File: src/rtl/cache_refill_mux.sv
// Blocking L1 read-miss refill controller: serves hits in one cycle, otherwise fetches the
// line from L2 and returns the critical word. Optional miss counter: CACHE_REFILL_MISS_CNT_EN.
module cache_refill_mux #(
  parameter int DATA_W     = 32,
  parameter int ADDR_W     = 32,
  parameter int LINE_WORDS = 4
) (
  input  logic                              clk,
  input  logic                              reset,
  input  logic                              req_valid,
  input  logic [ADDR_W-1:0]                 req_addr,
  input  logic                              hit,
  input  logic [DATA_W-1:0]                 l1_rdata,
  output logic                              l2_req_valid,
  input  logic                              l2_req_ready,
  output logic [ADDR_W-1:0]                 l2_req_addr,
  input  logic                              l2_rvalid,
  input  logic [DATA_W-1:0]                 l2_rdata,
  output logic                              fill_we,
  output logic [$clog2(LINE_WORDS)-1:0]     fill_idx,
  output logic [DATA_W-1:0]                 fill_data,
  output logic                              rvalid,
  output logic [DATA_W-1:0]                 rdata,
  output logic                              stall,
  output logic [31:0]                       miss_count
);

  localparam int IDX_W  = $clog2(LINE_WORDS);
  localparam int BOFF_W = $clog2(DATA_W / 8);
  localparam int LOW_W  = IDX_W + BOFF_W;
  localparam logic [IDX_W-1:0]  LAST_IDX  = IDX_W'(LINE_WORDS - 1);
  localparam logic [IDX_W-1:0]  ONE_IDX   = IDX_W'(1);
  localparam logic [ADDR_W-1:0] LINE_MASK = ADDR_W'((LINE_WORDS * (DATA_W / 8)) - 1);

  typedef enum logic [1:0] {
    IDLE = 2'd0,
    REQ  = 2'd1,
    FILL = 2'd2,
    RESP = 2'd3
  } state_t;

  state_t             state_r;
  state_t             next_s;
  logic [IDX_W-1:0]   beat_r;
  logic [ADDR_W-1:0]  addr_r;
  logic [IDX_W-1:0]   crit_idx_s;
  logic [DATA_W-1:0]  crit_r;
  logic               rvalid_r;
  logic [DATA_W-1:0]  rdata_r;

  // Full miss address is kept; the line base and word offset are both carved out of it.
  assign crit_idx_s = addr_r[LOW_W-1:BOFF_W];

  // Next-state decode.
  always_comb begin
    next_s = state_r;
    case (state_r)
      IDLE: begin
        if (req_valid && !hit) begin
          next_s = REQ;
        end else begin
          next_s = IDLE;
        end
      end
      REQ: begin
        if (l2_req_ready) begin
          next_s = FILL;
        end else begin
          next_s = REQ;
        end
      end
      FILL: begin
        if (l2_rvalid && (beat_r == LAST_IDX)) begin
          next_s = RESP;
        end else begin
          next_s = FILL;
        end
      end
      RESP:    next_s = IDLE;
      default: next_s = IDLE;
    endcase
  end

  // Handshake and fill-port outputs; all forced quiet while reset is held.
  always_comb begin
    l2_req_valid = 1'b0;
    fill_we      = 1'b0;
    stall        = 1'b0;
    if (reset) begin
      l2_req_valid = 1'b0;
      fill_we      = 1'b0;
      stall        = 1'b0;
    end else begin
      l2_req_valid = (state_r == REQ);
      fill_we      = (state_r == FILL) && l2_rvalid;
      stall        = (state_r == REQ) || (state_r == FILL) ||
                     ((state_r == IDLE) && req_valid && !hit);
    end
  end

  assign fill_idx    = beat_r;
  assign fill_data   = l2_rdata;
  assign l2_req_addr = addr_r & ~LINE_MASK;
  assign rvalid      = rvalid_r;
  assign rdata       = rdata_r;

  // State, beat counter, miss address, critical word and response registers.
  always_ff @(posedge clk) begin
    if (reset) begin
      state_r  <= IDLE;
      beat_r   <= '0;
      addr_r   <= '0;
      crit_r   <= '0;
      rvalid_r <= 1'b0;
      rdata_r  <= '0;
    end else begin
      state_r  <= next_s;
      rvalid_r <= 1'b0;
      case (state_r)
        IDLE: begin
          if (req_valid && hit) begin
            rvalid_r <= 1'b1;
            rdata_r  <= l1_rdata;
          end else if (req_valid) begin
            addr_r <= req_addr;
          end
        end
        REQ: begin
          if (l2_req_ready) begin
            beat_r <= '0;
          end
        end
        FILL: begin
          if (l2_rvalid) begin
            beat_r <= beat_r + ONE_IDX;
            if (beat_r == crit_idx_s) begin
              crit_r <= l2_rdata;
            end
            // The critical word may arrive on the final beat, so bypass crit_r then.
            if (beat_r == LAST_IDX) begin
              rvalid_r <= 1'b1;
              rdata_r  <= (beat_r == crit_idx_s) ? l2_rdata : crit_r;
            end
          end
        end
        default: begin
          rvalid_r <= 1'b0;
        end
      endcase
    end
  end

`ifdef CACHE_REFILL_MISS_CNT_EN
  logic [31:0] miss_cnt_r;
  logic        miss_s;

  assign miss_s = (state_r == IDLE) && req_valid && !hit;

  // Saturating count of IDLE->REQ transitions.
  always_ff @(posedge clk) begin
    if (reset) begin
      miss_cnt_r <= 32'd0;
    end else if (miss_s && (miss_cnt_r != 32'hFFFF_FFFF)) begin
      miss_cnt_r <= miss_cnt_r + 32'd1;
    end
  end

  assign miss_count = miss_cnt_r;
`else
  assign miss_count = 32'd0;
`endif

endmodule

File: config.mk
export PLATFORM = asap7
export DESIGN_NAME = cache_refill_mux
export DESIGN_NICKNAME = d
export VERILOG_FILES = /design/src/rtl/cache_refill_mux.sv
export SDC_FILE = /design/constraint.sdc
export NUM_CORES = 1
export LEC_CHECK = 0
export BUFFER_PORTS_ARGS = -buffer_cell BUFx2_ASAP7_75t_R
export CAP_MARGIN = 20
export CORE_MARGIN = 2.5
export CORE_UTILIZATION = 46
export CORNER = TC
export DETAILED_ROUTE_END_ITERATION = 6
export GPL_TIMING_DRIVEN = 0
export PLACE_DENSITY = 0.79
export SLEW_MARGIN = 15
export SYNTH_ARGS = -nofsm -noshare
export SYNTH_HDL_FRONTEND = slang
export SYNTH_SLANG_ARGS = --single-unit
File: constraint.sdc
# times in ps, capacitances in fF
create_clock -name clk -period 230 [get_ports clk]
set_input_delay 34.5 -clock clk [delete_from_list [all_inputs] [get_ports clk]]
set_output_delay 34.5 -clock clk [all_outputs]
set_load 1 [all_outputs]
---- Yosys cells after proc, flatten, opt, wreduce, memory -nomap -nowiden ----
Index checks and enable logic that the tools add are counted.
operators by class
  bitwise gates (word level) .............. 1
  equal/unequal tests ..................... 9
  add/subtract/negate cells ............... 1
  shifts and indexed selects .............. 0
  div/mod/pow operators ................... 0
  reductions and logical operators ........ 16
  $lt $le $gt $ge ......................... 0
  multiplexer cells ....................... 19
  multiply operators ...................... 0
operators with widths
  operator                                                                  number
  32-bit 2-to-1 mux                                                         4
  32-bit case mux with 2 select lines                                       1
  1-bit 2-to-1 mux                                                          8
  2-bit case mux with 4 select lines                                        1
  2-bit equality test (second input constant)                               3
  1-bit logical AND                                                         6
  2-bit 2-to-1 mux                                                          3
  3-bit AND reduction                                                       2
  2-bit by 1-bit inequality test with 1-bit output (second input constant)  2
  2-bit inequality test (second input constant)                             2
  2-bit case mux with 2 select lines                                        1
  4-bit AND reduction                                                       1
  2-bit nonzero test                                                        2
  2-bit by 1-bit adder with 2-bit output (second input constant)            1
  2-bit by 1-bit equality test with 1-bit output (second input constant)    1
  2-bit equality test                                                       1
  2-bit zero test                                                           1
  1-bit logical OR                                                          2
  1-bit case mux with 2 select lines                                        1
  2-bit AND reduction                                                       1
  1-bit zero test                                                           1
  1-bit NOT                                                                 1
storage, ports and cells
  register bits ........................... 101
  bits in latches ......................... 0
  RAM bits ................................ 0
  logic and storage cells ................. 52
  output and inout port bits .............. 134
  memory bits (read-only) ................. 0
  memories kept ........................... 0

---- Longest topological paths before layout ----
Gate-level depths: netlist of run 1.
  depth in word-level cells ............... 5
  mapped depth ............................ 6
  depth with buffers taken out ............ 4

---- Least setup slack after synthesis of run 1 ----
Ideal clock, no wire load.
  path type ............................... reg2reg
  from .................................... register beat_r[0], in the netlist fill_idx[0]
  to ...................................... register rdata_r[22], in the netlist rdata[22]
  data arrival time ....................... 225.0 ps
  data required time ...................... 209.7 ps
  library setup time ...................... 20.3 ps
  slack ................................... -15.3 ps
  stages on the path, launching flop included .. 6
  path through ............................ DFFHQNx1 > XNOR2x2 > NAND2x2 > BUFx2 > AO21x1 > AO221x2
between the ends
  longest elaborated chain between the ends .. 5
  elaborated cells on any way between the ends .. 8
  classes of those cells .................. 3 x eq/ne; 4 x mux; 1 x reduce/logical
RTL lines
  what                                 RTL line  text
  start: declaration                   44        logic [IDX_W-1:0] beat_r;
  start signal: assignment             135       beat_r <= beat_r + ONE_IDX;
  2-bit equality test                  142       rdata_r <= (beat_r == crit_idx_s) ? l2_rdata : crit_r;
  32-bit 2-to-1 mux                    n/a
  32-bit 2-to-1 mux                    140       if (beat_r == LAST_IDX) begin
  32-bit 2-to-1 mux                    134       if (l2_rvalid) begin
  32-bit case mux with 2 select lines  119       case (state_r)
  end signal: assignment               123       rdata_r <= l1_rdata;
  end signal: assignment               142
  end: declaration                     49        logic [DATA_W-1:0] rdata_r;
Parallel ways exist; a longest one is shown, timed or not. The select of a mux whose other input is x is not followed.
A chain may end at the register's enable or synchronous reset.

---- Final worst setup path of run 1 ----
  from .................................... register state_r[1]
  to ...................................... output stall
between the ends
  longest elaborated chain between the ends .. 5
  elaborated cells on any way between the ends .. 8
  classes of those cells .................. 2 x eq/ne; 1 x mux; 5 x reduce/logical
RTL lines
  what                             RTL line  text
  start: declaration               42        state_t state_r;
  start signal: assignment         117       state_r <= next_s;
  2-bit zero test                  97        ((state_r == IDLE) && req_valid && !hit);
  1-bit logical AND (2 in series)  97
  1-bit logical OR (*)             96        stall = (state_r == REQ) || (state_r == FILL) ||
  1-bit 2-to-1 mux (*)             89        if (reset) begin
  end: declaration                 24        output logic stall,
Mark *: on every way between the ends. The rest lies on a longest branch, timed or not.

==> key figures, run 1 <==
Place
  – DP HPWL: 1830 µm
  – Place WS: -32.3 ps
  – Number of I/O port buffers: 196
  – GP Congestion: 0.560

Floorplan
  – IO Pins: 236
  – Die Ht: 18.0 µm
  – Core Area: 164 µm²
  – DIE AREA: 323 µm²
  – Initial Util: 47.3%
  – # rows: 47
  – DIE WIDTH: 18.0 µm

Global routing
  – First-pass GRT wire length: 3590 µm
  – Largest net degree at the start of global routing: 16
  – Number of global-route vias before repair: 6514
  – Grt ovf: 0
  – GR Layer Usage M2: 18.1%
  – Top Usage Layer GRT: M2
  – Grt M4 use: 6.76%
  – GR M3 Demand/Resource: 15.6%
  – GR Util All Layers: 8.89%

STA
  – Final setup margin: -58.9 ps
  – Slew HR: 79.0%
  – Final hold viol count: 0
  – Period utilisation layout: 126%
  – Fin crit period: 289 ps
  – Least-Margin Pin Slew: 67.2 ps
  – Fin. max-slew vios: 0
  – Upper clock frequency limit: 3460 MHz
  – Setup Skew: 4.13 ps
  – Hold Slack: 4.22 ps
  – Setup repair after global routing missed its margin: true
  – Final setup viols: 96

Setup path
  – Worst Path Max Fanout: 8
  – WP data arrival: 254 ps
  – Crit-path max cell delay: 57 ps
  – Delay-heaviest family, CP: simple AND/OR/NAND/NOR gates
  – Worst path bufs/invs: 2
  – CP endpoint kind: primary output
  – Worst Setup Path Type: reg2out
  – Req. time, crit path: 196 ps
  – CP Launch Type: flip-flop
  – Worst path cell trace: BUFx6f -> AND3x4 -> NAND2x2 -> AND3x1 -> NOR2x1 -> BUFx3
  – Slowest-stage cell, CP: DFFHQNx1

Routing
  – WL final: 2500 µm
  – Number of routed nets with antenna violations: 0
  – DRT iter0 DRCs: 158
  – Drt first pass iters: 4
  – Via density: 6.53
  – Number of remaining DRC errors: 0
  – Wire per inst: 2.28 µm
  – Vias: 7163

Yosys
  – Post-synth top area share: 37.2%
  – Count leader, synth: BUFx2
  – Synth Cell Area: 77.5 µm²
  – Avg Cell Area, Syn: 0.117 µm²
  – Post-synth ARST share: 0%
  – Post-synthesis sequential area ratio: 37.2%
  – Synth Warn #: 1
  – Yosys reg bits: 99
  – Synth area leader: DFFHQNx1
  – Top cells by area, synth: DFFHQNx1 37%, BUFx2 13%, OA21x2 8.3%, AO21x1 6.8%, AO221x2 6.2%
  – Post-Synthesis Cells: 664
  – Netlist cell types: 27
  – Main synth FF type: DFFHQNx1
  – Synth cell count leaders: 140 x BUFx2, 99 x DFFHQNx1, 97 x INVx1

Layout
  – Area Overhead vs Synth: 42.1%
  – Ratio of cells with drive above 1 in the final layout: 59.5%
  – # diodes: 0
  – Fillers: 871
  – Final #Nets: 1100

Clock tree
  – CTS root buf: BUFx4
  – H-tree depth: 3
  – Max Root-Sink Buffers: 2
  – Worst skew pair latency: 67 ps
  – # clock sinks: 99
  – CTS Buf Count: 9
  – TritonCTS clock tree: done
  – CTS clock-pin slew for the worst setup and hold paths: 28 ps

Run status
  – Outcome: complete, but fails checks
  – Violated checks: setup timing

Power
  – Power Dens Cells: 12000 nW/µm²
  – Tot Pwr: 1.32 mW
  – Worst IR Drop VDD: 6.75 mV
  – Leakage: 114 nW

Hold path
  – Min-Delay Path Class: in2reg

Run
  – MaxCap Viol Count: 0
==> final timing paths <==
check | start | to | slack, ps | cells past startpoint
worst max-delay path | state_r[1] | stall | -59 | 6
worst min-delay path | l1_rdata[18] | rdata[18] | 4 | 3
worst max register to register | state_r[1] | rdata[17] | -48 | 8
worst min register to register | rdata[31] | rdata[31] | 78 | 2
==> worst register-to-register path: stages, from the launching register on <==
cell and delay [ps]:
DFFHQNx1 57, BUFx6f 26, AND3x4 31, BUFx6f 19, AND2x4 23, OA211x2 37, BUFx6f 24, BUFx6f 21
AO221x2 37
==> final cells by class <==
type	instances	area, µm²	share of cell area [%]
clock buffer	16	2.51	2.28
tap	94	2.74	2.49
inverter	100	4.53	4.12
multi-input combinational	317	33.5	30.4
sequential	99	28.9	26.2
tie	36	1.57	1.43
buffer	147	12.9	11.7
timing repair buffer	288	23.5	21.3
==> cell families after synthesis <==
logic type	Yosys count	share of synthesized area, %
and+or+nand+nor	121	14.7
AOI/OAI and AO/OA	193	27.4
DFF	99	37.2
xor gates and xnor gates	2	0.414
other	1	0.0564
buffers and inverters	248	20.2
==> per-layer routing <==
layer  vias up  part of all wire (%)  routed length [µm]
M4         135                    18                 445
M2        3619                    34                 839
M6           0                     0                   0
M3         622                    42                1050
M1        2785                     -                   -
M7           -                     0                   0
M5           2                   6.7                 168
==> cell usage in the layout, fill, tap and decap left out, drive strengths merged <==
cell type,instances
NAND2,8
AND2,3
BUF,451
NOR2,35
AND5,2
AND3,38
AOI21,2
AND4,31
AO21,60
OR5,1
OA21,63
AO221,32
DFFHQN,99
INV,100
XNOR2,2
TIELO,36
OA211,36
OR3,4
==> registers in the layout (all words and copies together) (netlist names) <==
signal and count:
state_r 2, rdata 32, rvalid 1, addr_r 30, crit_r 32, fill_idx 2
==> stage by stage <==
stage	cells	utilization (%)	area (µm²)	setup TNS [ps]
6_report	1097	67.2	110	-2831
5_1_grt	1097	67.2	110	-3239
4_1_cts	1067	65.0	106	-1808
3_5_place_dp	989	58.9	96.4	-1609
3_3_place_gp	989	58.9	96.4	-1544
2_1_floorplan	699	-	79.4	-187
==> power by group <==
part,switching (mW),total (mW),leakage (nW),internal [mW]
Clock,0.173,0.386,3.46,0.213
Sequential,0.0123,0.556,22.0,0.544
Combinational,0.158,0.373,88.7,0.215
==> what timing repair did <==
action                     4_1_cts  5_1_grt
hold endpoints to repair        34       20
gates cloned                     9        3
pin swaps                       27       32
setup endpoints to repair       88      100
setup buffers                   19       10
hold buffers                    34       20
resized for setup               74       37
(Power assumes the default switching activity.)
==> run 2: changes to the inputs <==
- CORE_UTILIZATION: 46 -> 47
- CTS_BUF_LIST: default -> BUFx8_ASAP7_75t_R
- GPL_TIMING_DRIVEN: 0 -> default
- PLACE_DENSITY: 0.79 -> 0.8
==> key figures, run 2 (synthesized netlist as in run 1, its figures left out) <==
STA
  – Slew HR: 54.9% (-24 points)
  – Fin crit period: 283 ps (-5.66 ps)
  – Upper clock frequency limit: 3530 MHz (+2.0%)
  – Setup repair after global routing missed its margin: true
  – Setup TNS: -2119 ps (+713 ps)
  – Setup Skew: 3.36 ps (-0.763 ps)
  – Final hold viol count: 0 (unchanged)
  – Final setup margin: -53.2 ps (+5.66 ps)
  – Fin. max-slew vios: 0 (unchanged)
  – Final setup viols: 84 (-13%)
  – Least-Margin Pin Slew: 144 ps (+77.2 ps)
  – Period utilisation layout: 123% (-2.5 points)

Power
  – Leakage: 99.8 nW (-13%)
  – Tot Pwr: 1.20 mW (-8.4%)
  – Power Dens Cells: 12400 nW/µm² (+3.9%)
  – Worst IR Drop VDD: 3.75 mV (-44%)

Place
  – DP HPWL: 1700 µm (-7.3%)
  – Number of I/O port buffers: 197 (+0.51%)
  – GP Congestion: 0.559 (-0.16%)
  – Dpl cell area: 89.4 µm² (-7.3%)

Floorplan
  – Core Area: 159 µm² (-2.9%)
  – Die Ht: 17.8 µm (-0.77%)
  – IO Pins: 236 (unchanged)
  – # rows: 46 (-2.1%)
  – DIE WIDTH: 17.8 µm (-0.77%)
  – DIE AREA: 318 µm² (-1.5%)
  – Initial Util: 48.8% (+1.4 points)

Setup path
  – Worst Setup Path Type: reg2reg
  – R2R Path Start: state_r[1]
  – CP Launch Type: flip-flop
  – Slowest-stage cell, CP: DFFHQNx1
  – Req. time, crit path: 281 ps (+85 ps)
  – Crit-path max cell delay: 72 ps (+16 ps)
  – Worst Path Max Fanout: 6 (-2)
  – WP data arrival: 334 ps (+79 ps)
  – Worst path cell trace: AND3x4 -> BUFx3 -> AND2x4 -> OA211x2 -> BUFx6f -> AO221x2
  – R2r setup slk: -53 ps (-5 ps)
  – CP endpoint kind: flip-flop
  – R2R cell count: 6 (-2)
  – R2r endpoint: rdata[25]

Routing
  – Wire per inst: 2.51 µm (+9.9%)
  – M3 wire length: 925 µm (-12%)
  – Vias: 6497 (-9.3%)
  – Number of remaining DRC errors: 0 (unchanged)
  – M2 wire length: 794 µm (-5.4%)
  – WL final: 2310 µm (-7.6%)
  – Via density: 7.05 (+7.9%)
  – Drt first pass iters: 4 (unchanged)
  – DRT iter0 DRCs: 217 (+37%)
  – DR WL M4: 394 µm (-11%)
  – Number of routed nets with antenna violations: 0 (unchanged)

Clock tree
  – TritonCTS clock tree: done
  – H-tree depth: 3 (unchanged)
  – CTS Buf Count: 9 (unchanged)
  – CTS clock-pin slew for the worst setup and hold paths: 19 ps (-9 ps)
  – CTS root buf: BUFx8
  – Max Root-Sink Buffers: 2 (unchanged)
  – # clock sinks: 99 (unchanged)
  – Worst skew pair latency: 56 ps (-11 ps)

Global routing
  – First-pass GRT wire length: 3270 µm (-8.9%)
  – GR Util All Layers: 8.16% (-0.73 points)
  – Number of global-route vias before repair: 5733 (-12%)
  – Largest net degree at the start of global routing: 58 (+42)
  – Grt ovf: 0 (unchanged)

Run
  – MaxCap Viol Count: 0 (unchanged)

Layout
  – Non-Filler Cell Area, Final: 97.1 µm² (-12%)
  – Most common cell after layout, fill and taps aside: BUFx2
  – Core Util, Final: 61.1% (-6.2 points)
  – # diodes: 0 (unchanged)
  – Ratio of cells with drive above 1 in the final layout: 51.3% (-8.2 points)
  – Area Overhead vs Synth: 25.3%
  – Most frequent cells in the layout: 195 x BUFx2, 99 x DFFHQNx1, 95 x INVx1, 63 x OA21x2, 60 x AO21x1
  – Final #Nets: 927 (-16%)

Hold path
  – WHS Path Cells: 2 (-1)
  – Min-Delay Path Class: in2reg
  – HP Start: req_addr[6]
  – Worst Hold Path EP: addr_r[6]

Run status
  – Outcome: complete, but fails checks
  – Violated checks: setup timing
==> run 2: cell count changes in the layout (fill, tap and decap cells not counted), moves of 2 or more <==
cell     before  now
INVx5         1    3
BUFx4f        5    0
BUFx8         0   10
BUFx12f       8   11
BUFx2       364  195
INVx2         2    4
BUFx4        10    1
INVx3         0    4
BUFx24        2    0
BUFx6f       36   26
BUFx3        24   29
==> run 2: per-stage QoR <==
stage | worst slack [ps] | hold WS, ps | instances
global placement | -15.3 | 70.3 | 880
detailed placement | -17.3 | 70.5 | 880
CTS | -49.1 | 7.80 | 915
global route | -58.1 | 5.31 | 922
finish | -53.2 | 9.45 | 922
floorplan | -6.56 | 53.9 | 699
==> run 2: cell type report <==
cell class	count	area, µm²
Clock buffer	10	1.75
Tie cell	36	1.57
Clock inverter	6	0.481
Inverter	100	4.51
Sequential cell	99	28.9
Tap cell	92	2.68
Fill cell	842	61.9
Timing Repair Buffer	263	23.7
Multi-Input combinational cell	316	33.5
==> run 2: layer usage <==
layer | global-route usage, % | vias up
M3 | 13.4 | 629
M2 | 17.4 | 3292
M5 | 4.56 | 2
M1 | - | 2438
M4 | 5.18 | 136
M7 | 0 | -
M6 | 0 | 0
==> run 2: worst max path at each step <==
stage | from | to | slack [ps]
after global placement | fill_idx[0] | rdata[30] | -15
after global routing | state_r[0] | stall | -58
final | state_r[1] | rdata[25] | -53
after CTS | state_r[1] | stall | -49
after detailed placement | fill_idx[0] | rdata[30] | -17
after floorplan | fill_idx[0] | rdata[22] | -7
==> run 2: what timing repair did <==
action,in CTS,in global routing
gates cloned,8,4
setup buffers,11,4
endpoints found under the setup margin,67,98
resized for setup,56,16
pin swaps,9,2
hold buffers,0,0
==> run 2: worst max-delay path: cells and delay by family (launching register included) <==
kind,cells,cell delay (ps)
AO/OA/AOI/OAI,2,84
AND/OR/NAND/NOR,2,65
flip-flops,1,72
buffers and inverters,2,53
==> run 2: power by group <==
group	total [mW]	switching [mW]	internal [mW]
logic	0.302	0.137	0.164
clock network	0.344	0.184	0.160
registers	0.560	0.0129	0.547
==> run 3: changes to the inputs <==
- ABC_AREA: default -> 1
- CORE_UTILIZATION: 47 -> 48
==> key figures, run 3 <==
Floorplan
  – Die Ht: 18.6 µm (+4.2%)
  – DIE AREA: 346 µm² (+8.7%)
  – IO Pins: 236 (unchanged)
  – Core Area: 179 µm² (+13%)
  – # rows: 49 (+6.5%)
  – Initial Util: 49.5% (+0.73 points)
  – DIE WIDTH: 18.6 µm (+4.2%)

Place
  – DP HPWL: 1800 µm (+5.9%)
  – GP Congestion: 0.554 (-0.91%)
  – Placed Cells: 954 (+8.4%)
  – Number of I/O port buffers: 197 (unchanged)

Yosys
  – Netlist cell types: 23 (-15%)
  – Count leader, synth: BUFx2
  – Synth Warn #: 1 (unchanged)
  – Avg Cell Area, Syn: 0.123 µm² (+5.0%)
  – Main synth FF type: DFFHQNx1
  – Post-synth ARST share: 0% (unchanged)
  – Synth cell count leaders: 130 x BUFx2, 129 x AOI21x1, 99 x DFFHQNx1, 99 x INVx1, 94 x OAI21x1
  – Synth area leader: DFFHQNx1
  – Yosys reg bits: 99 (unchanged)
  – Post-synthesis sequential area ratio: 32.5% (-4.7 points)
  – Post-synth top area share: 32.5% (-4.7 points)
  – Post-Synthesis Cells: 724 (+9.0%)
  – Top cells by area, synth: DFFHQNx1 33%, AOI21x1 17%, OAI21x1 12%, BUFx2 11%, AOI22x1 5.3%
  – Synth Cell Area: 88.7 µm² (+15%)

Global routing
  – Largest net degree at the start of global routing: 27 (-53%)
  – First-pass GRT wire length: 3570 µm (+9.1%)
  – Grt ovf: 0 (unchanged)
  – GR Util All Layers: 8.13% (-0.028 points)
  – Number of global-route vias before repair: 6536 (+14%)

Routing
  – Wire per inst: 2.23 µm (-11%)
  – Vias: 6891 (+6.1%)
  – DRT iter0 DRCs: 94 (-57%)
  – M2 wire length: 841 µm (+5.9%)
  – Number of routed nets with antenna violations: 0 (unchanged)
  – DR WL M4: 334 µm (-15%)
  – Drt first pass iters: 4 (unchanged)
  – M3 wire length: 1040 µm (+13%)
  – WL final: 2390 µm (+3.3%)
  – Number of remaining DRC errors: 0 (unchanged)
  – Via density: 6.45 (-8.5%)

Setup path
  – R2r endpoint: rdata[25]
  – WP data arrival: 237 ps (-97 ps)
  – CP Launch Type: flip-flop
  – R2R cell count: 9 (+3)
  – CP endpoint kind: primary output
  – Worst Path Max Fanout: 2 (-4)
  – Worst Setup Path Type: reg2out
  – R2r setup slk: -33 ps (+20 ps)
  – R2R Path Start: state_r[1]
  – Req. time, crit path: 196 ps (-85 ps)

Power
  – Tot Pwr: 1.32 mW (+9.4%)
  – Leakage: 109 nW (+8.7%)
  – Worst IR Drop VDD: 4.22 mV (+12%)
  – Power Dens Cells: 11400 nW/µm² (-8.0%)

Clock tree
  – Max Root-Sink Buffers: 2 (unchanged)
  – CTS Buf Count: 9 (unchanged)
  – Worst skew pair latency: 58 ps (+2 ps)
  – TritonCTS clock tree: done
  – CTS clock-pin slew for the worst setup and hold paths: 20 ps (+2 ps)
  – # clock sinks: 99 (unchanged)
  – CTS root buf: BUFx8
  – H-tree depth: 3 (unchanged)

Layout
  – Most frequent cells in the layout: 256 x BUFx2, 129 x AOI21x1, 99 x DFFHQNx1, 97 x INVx1, 94 x OAI21x1
  – Final cell count without fillers: 1069 (+16%)
  – Most common cell after layout, fill and taps aside: BUFx2
  – Fillers: 929 (+10%)
  – Ratio of cells with drive above 1 in the final layout: 41.7% (-9.6 points)
  – Area Overhead vs Synth: 30.0%
  – # diodes: 0 (unchanged)
  – Final #Nets: 1068 (+15%)

Run
  – MaxCap Viol Count: 0 (unchanged)

STA
  – Fin crit period: 271 ps (-12.2 ps)
  – Upper clock frequency limit: 3690 MHz (+4.5%)
  – Final setup viols: 99 (+18%)
  – Hold Slack: 10.0 ps (+0.546 ps)
  – Setup Skew: 5.46 ps (+2.09 ps)
  – Final setup margin: -41.1 ps (+12.2 ps)
  – Least-Margin Pin Slew: 75.1 ps (-69.4 ps)
  – Setup TNS: -2066 ps (+52.6 ps)
  – Final hold viol count: 0 (unchanged)
  – Setup repair after global routing missed its margin: true
  – Slew HR: 76.5% (+22 points)
  – Period utilisation layout: 118% (-5.3 points)
  – Fin. max-slew vios: 0 (unchanged)

Hold path
  – HP Start: l2_req_ready
  – WHS Path Cells: 3 (+1)
  – Worst Hold Path EP: state_r[0]
  – Min-Delay Path Class: in2reg

Run status
  – Violated checks: setup timing
  – Outcome: complete, but fails checks
run 3: cell count changes after synthesis, sizes merged, moves of 4 or more:
cell | before | now
AO221 | 32 | 0
BUF | 148 | 143
NOR2 | 35 | 69
AND4 | 31 | 0
OAI21 | 0 | 94
AOI22 | 0 | 32
OA21 | 63 | 2
OA211 | 36 | 0
AOI21 | 2 | 129
OR3 | 4 | 0
AND3 | 38 | 2
AO21 | 60 | 35
run 3: cells by family (layout without fill, tap and decap cells):
group	Yosys count	in the layout	share of synthesized area, %
AOI/OAI and AO/OA	292	292	38.2
other	1	36	0.0493
buffers and inverters	246	458	18.0
xor gates and xnor gates	2	2	0.361
DFF	99	99	32.5
and+or+nand+nor	84	84	10.8
run 3: metal layers:
metal	GRT usage [%]	vias to the layer above	part of all wire, %
M1	-	2702	-
M2	16.7	3571	35
M5	3.14	0	7.0
M4	4.92	130	14
M3	15.2	488	44
M6	0	0	0
M7	0	-	0
run 3: worst max-delay path by stage:
stage | start | to | slack (ps)
4_1_cts | state_r[0] | stall | -41
5_1_grt | state_r[1] | stall | -51
2_1_floorplan | state_r[0] | crit_r[10] | -9
3_3_place_gp | state_r[0] | addr_r[18] | -13
6_report | state_r[1] | stall | -41
3_5_place_dp | state_r[0] | addr_r[18] | -17
run 3: timing repair:
item,4_1_cts,5_1_grt
hold buffers,62,0
resized for setup,55,24
pin swaps,26,18
endpoints found under the hold margin,62,0
gates cloned,9,4
setup buffers,20,5
setup endpoints to repair,67,101
run 3: power by group:
| part | total, mW | internal (mW) | switching [mW] | leakage (nW) |
|---|---|---|---|---|
| logic | 0.383 | 0.170 | 0.213 | 83.2 |
| registers | 0.565 | 0.549 | 0.0165 | 22.1 |
| clock network | 0.369 | 0.157 | 0.212 | 3.25 |
run 3: stage by stage:
stage,instance area (µm²),setup WS (ps),util [%]
floorplan,90.4,-9.44,-
global placement,102,-13.0,56.7
detailed placement,102,-16.6,56.7
CTS,114,-40.7,63.4
global route,115,-51.4,64.4
finish,115,-41.1,64.4
run 3: critical path, stage by stage, from the launching register on:
cell,delay [ps]
DFFHQNx1,63
BUFx6f,26
NAND2x2,11
NOR2x1,14
AND2x2,22
OA21x2,24
BUFx3,18
run 3: area by class of cell:
class                      count  area [µm²]  share of cell area [%]
timing repair inverter         1      0.0875                  0.0758
clock buffer                   9        1.57                    1.36
tie                           36        1.57                    1.36
multi-input combinational    378        44.0                    38.2
sequential                    99        28.9                    25.0
clock inverter                 7        1.05                   0.910
timing repair buffer         338        30.7                    26.6
tap                           98        2.86                    2.48
inverter                     103        4.68                    4.06
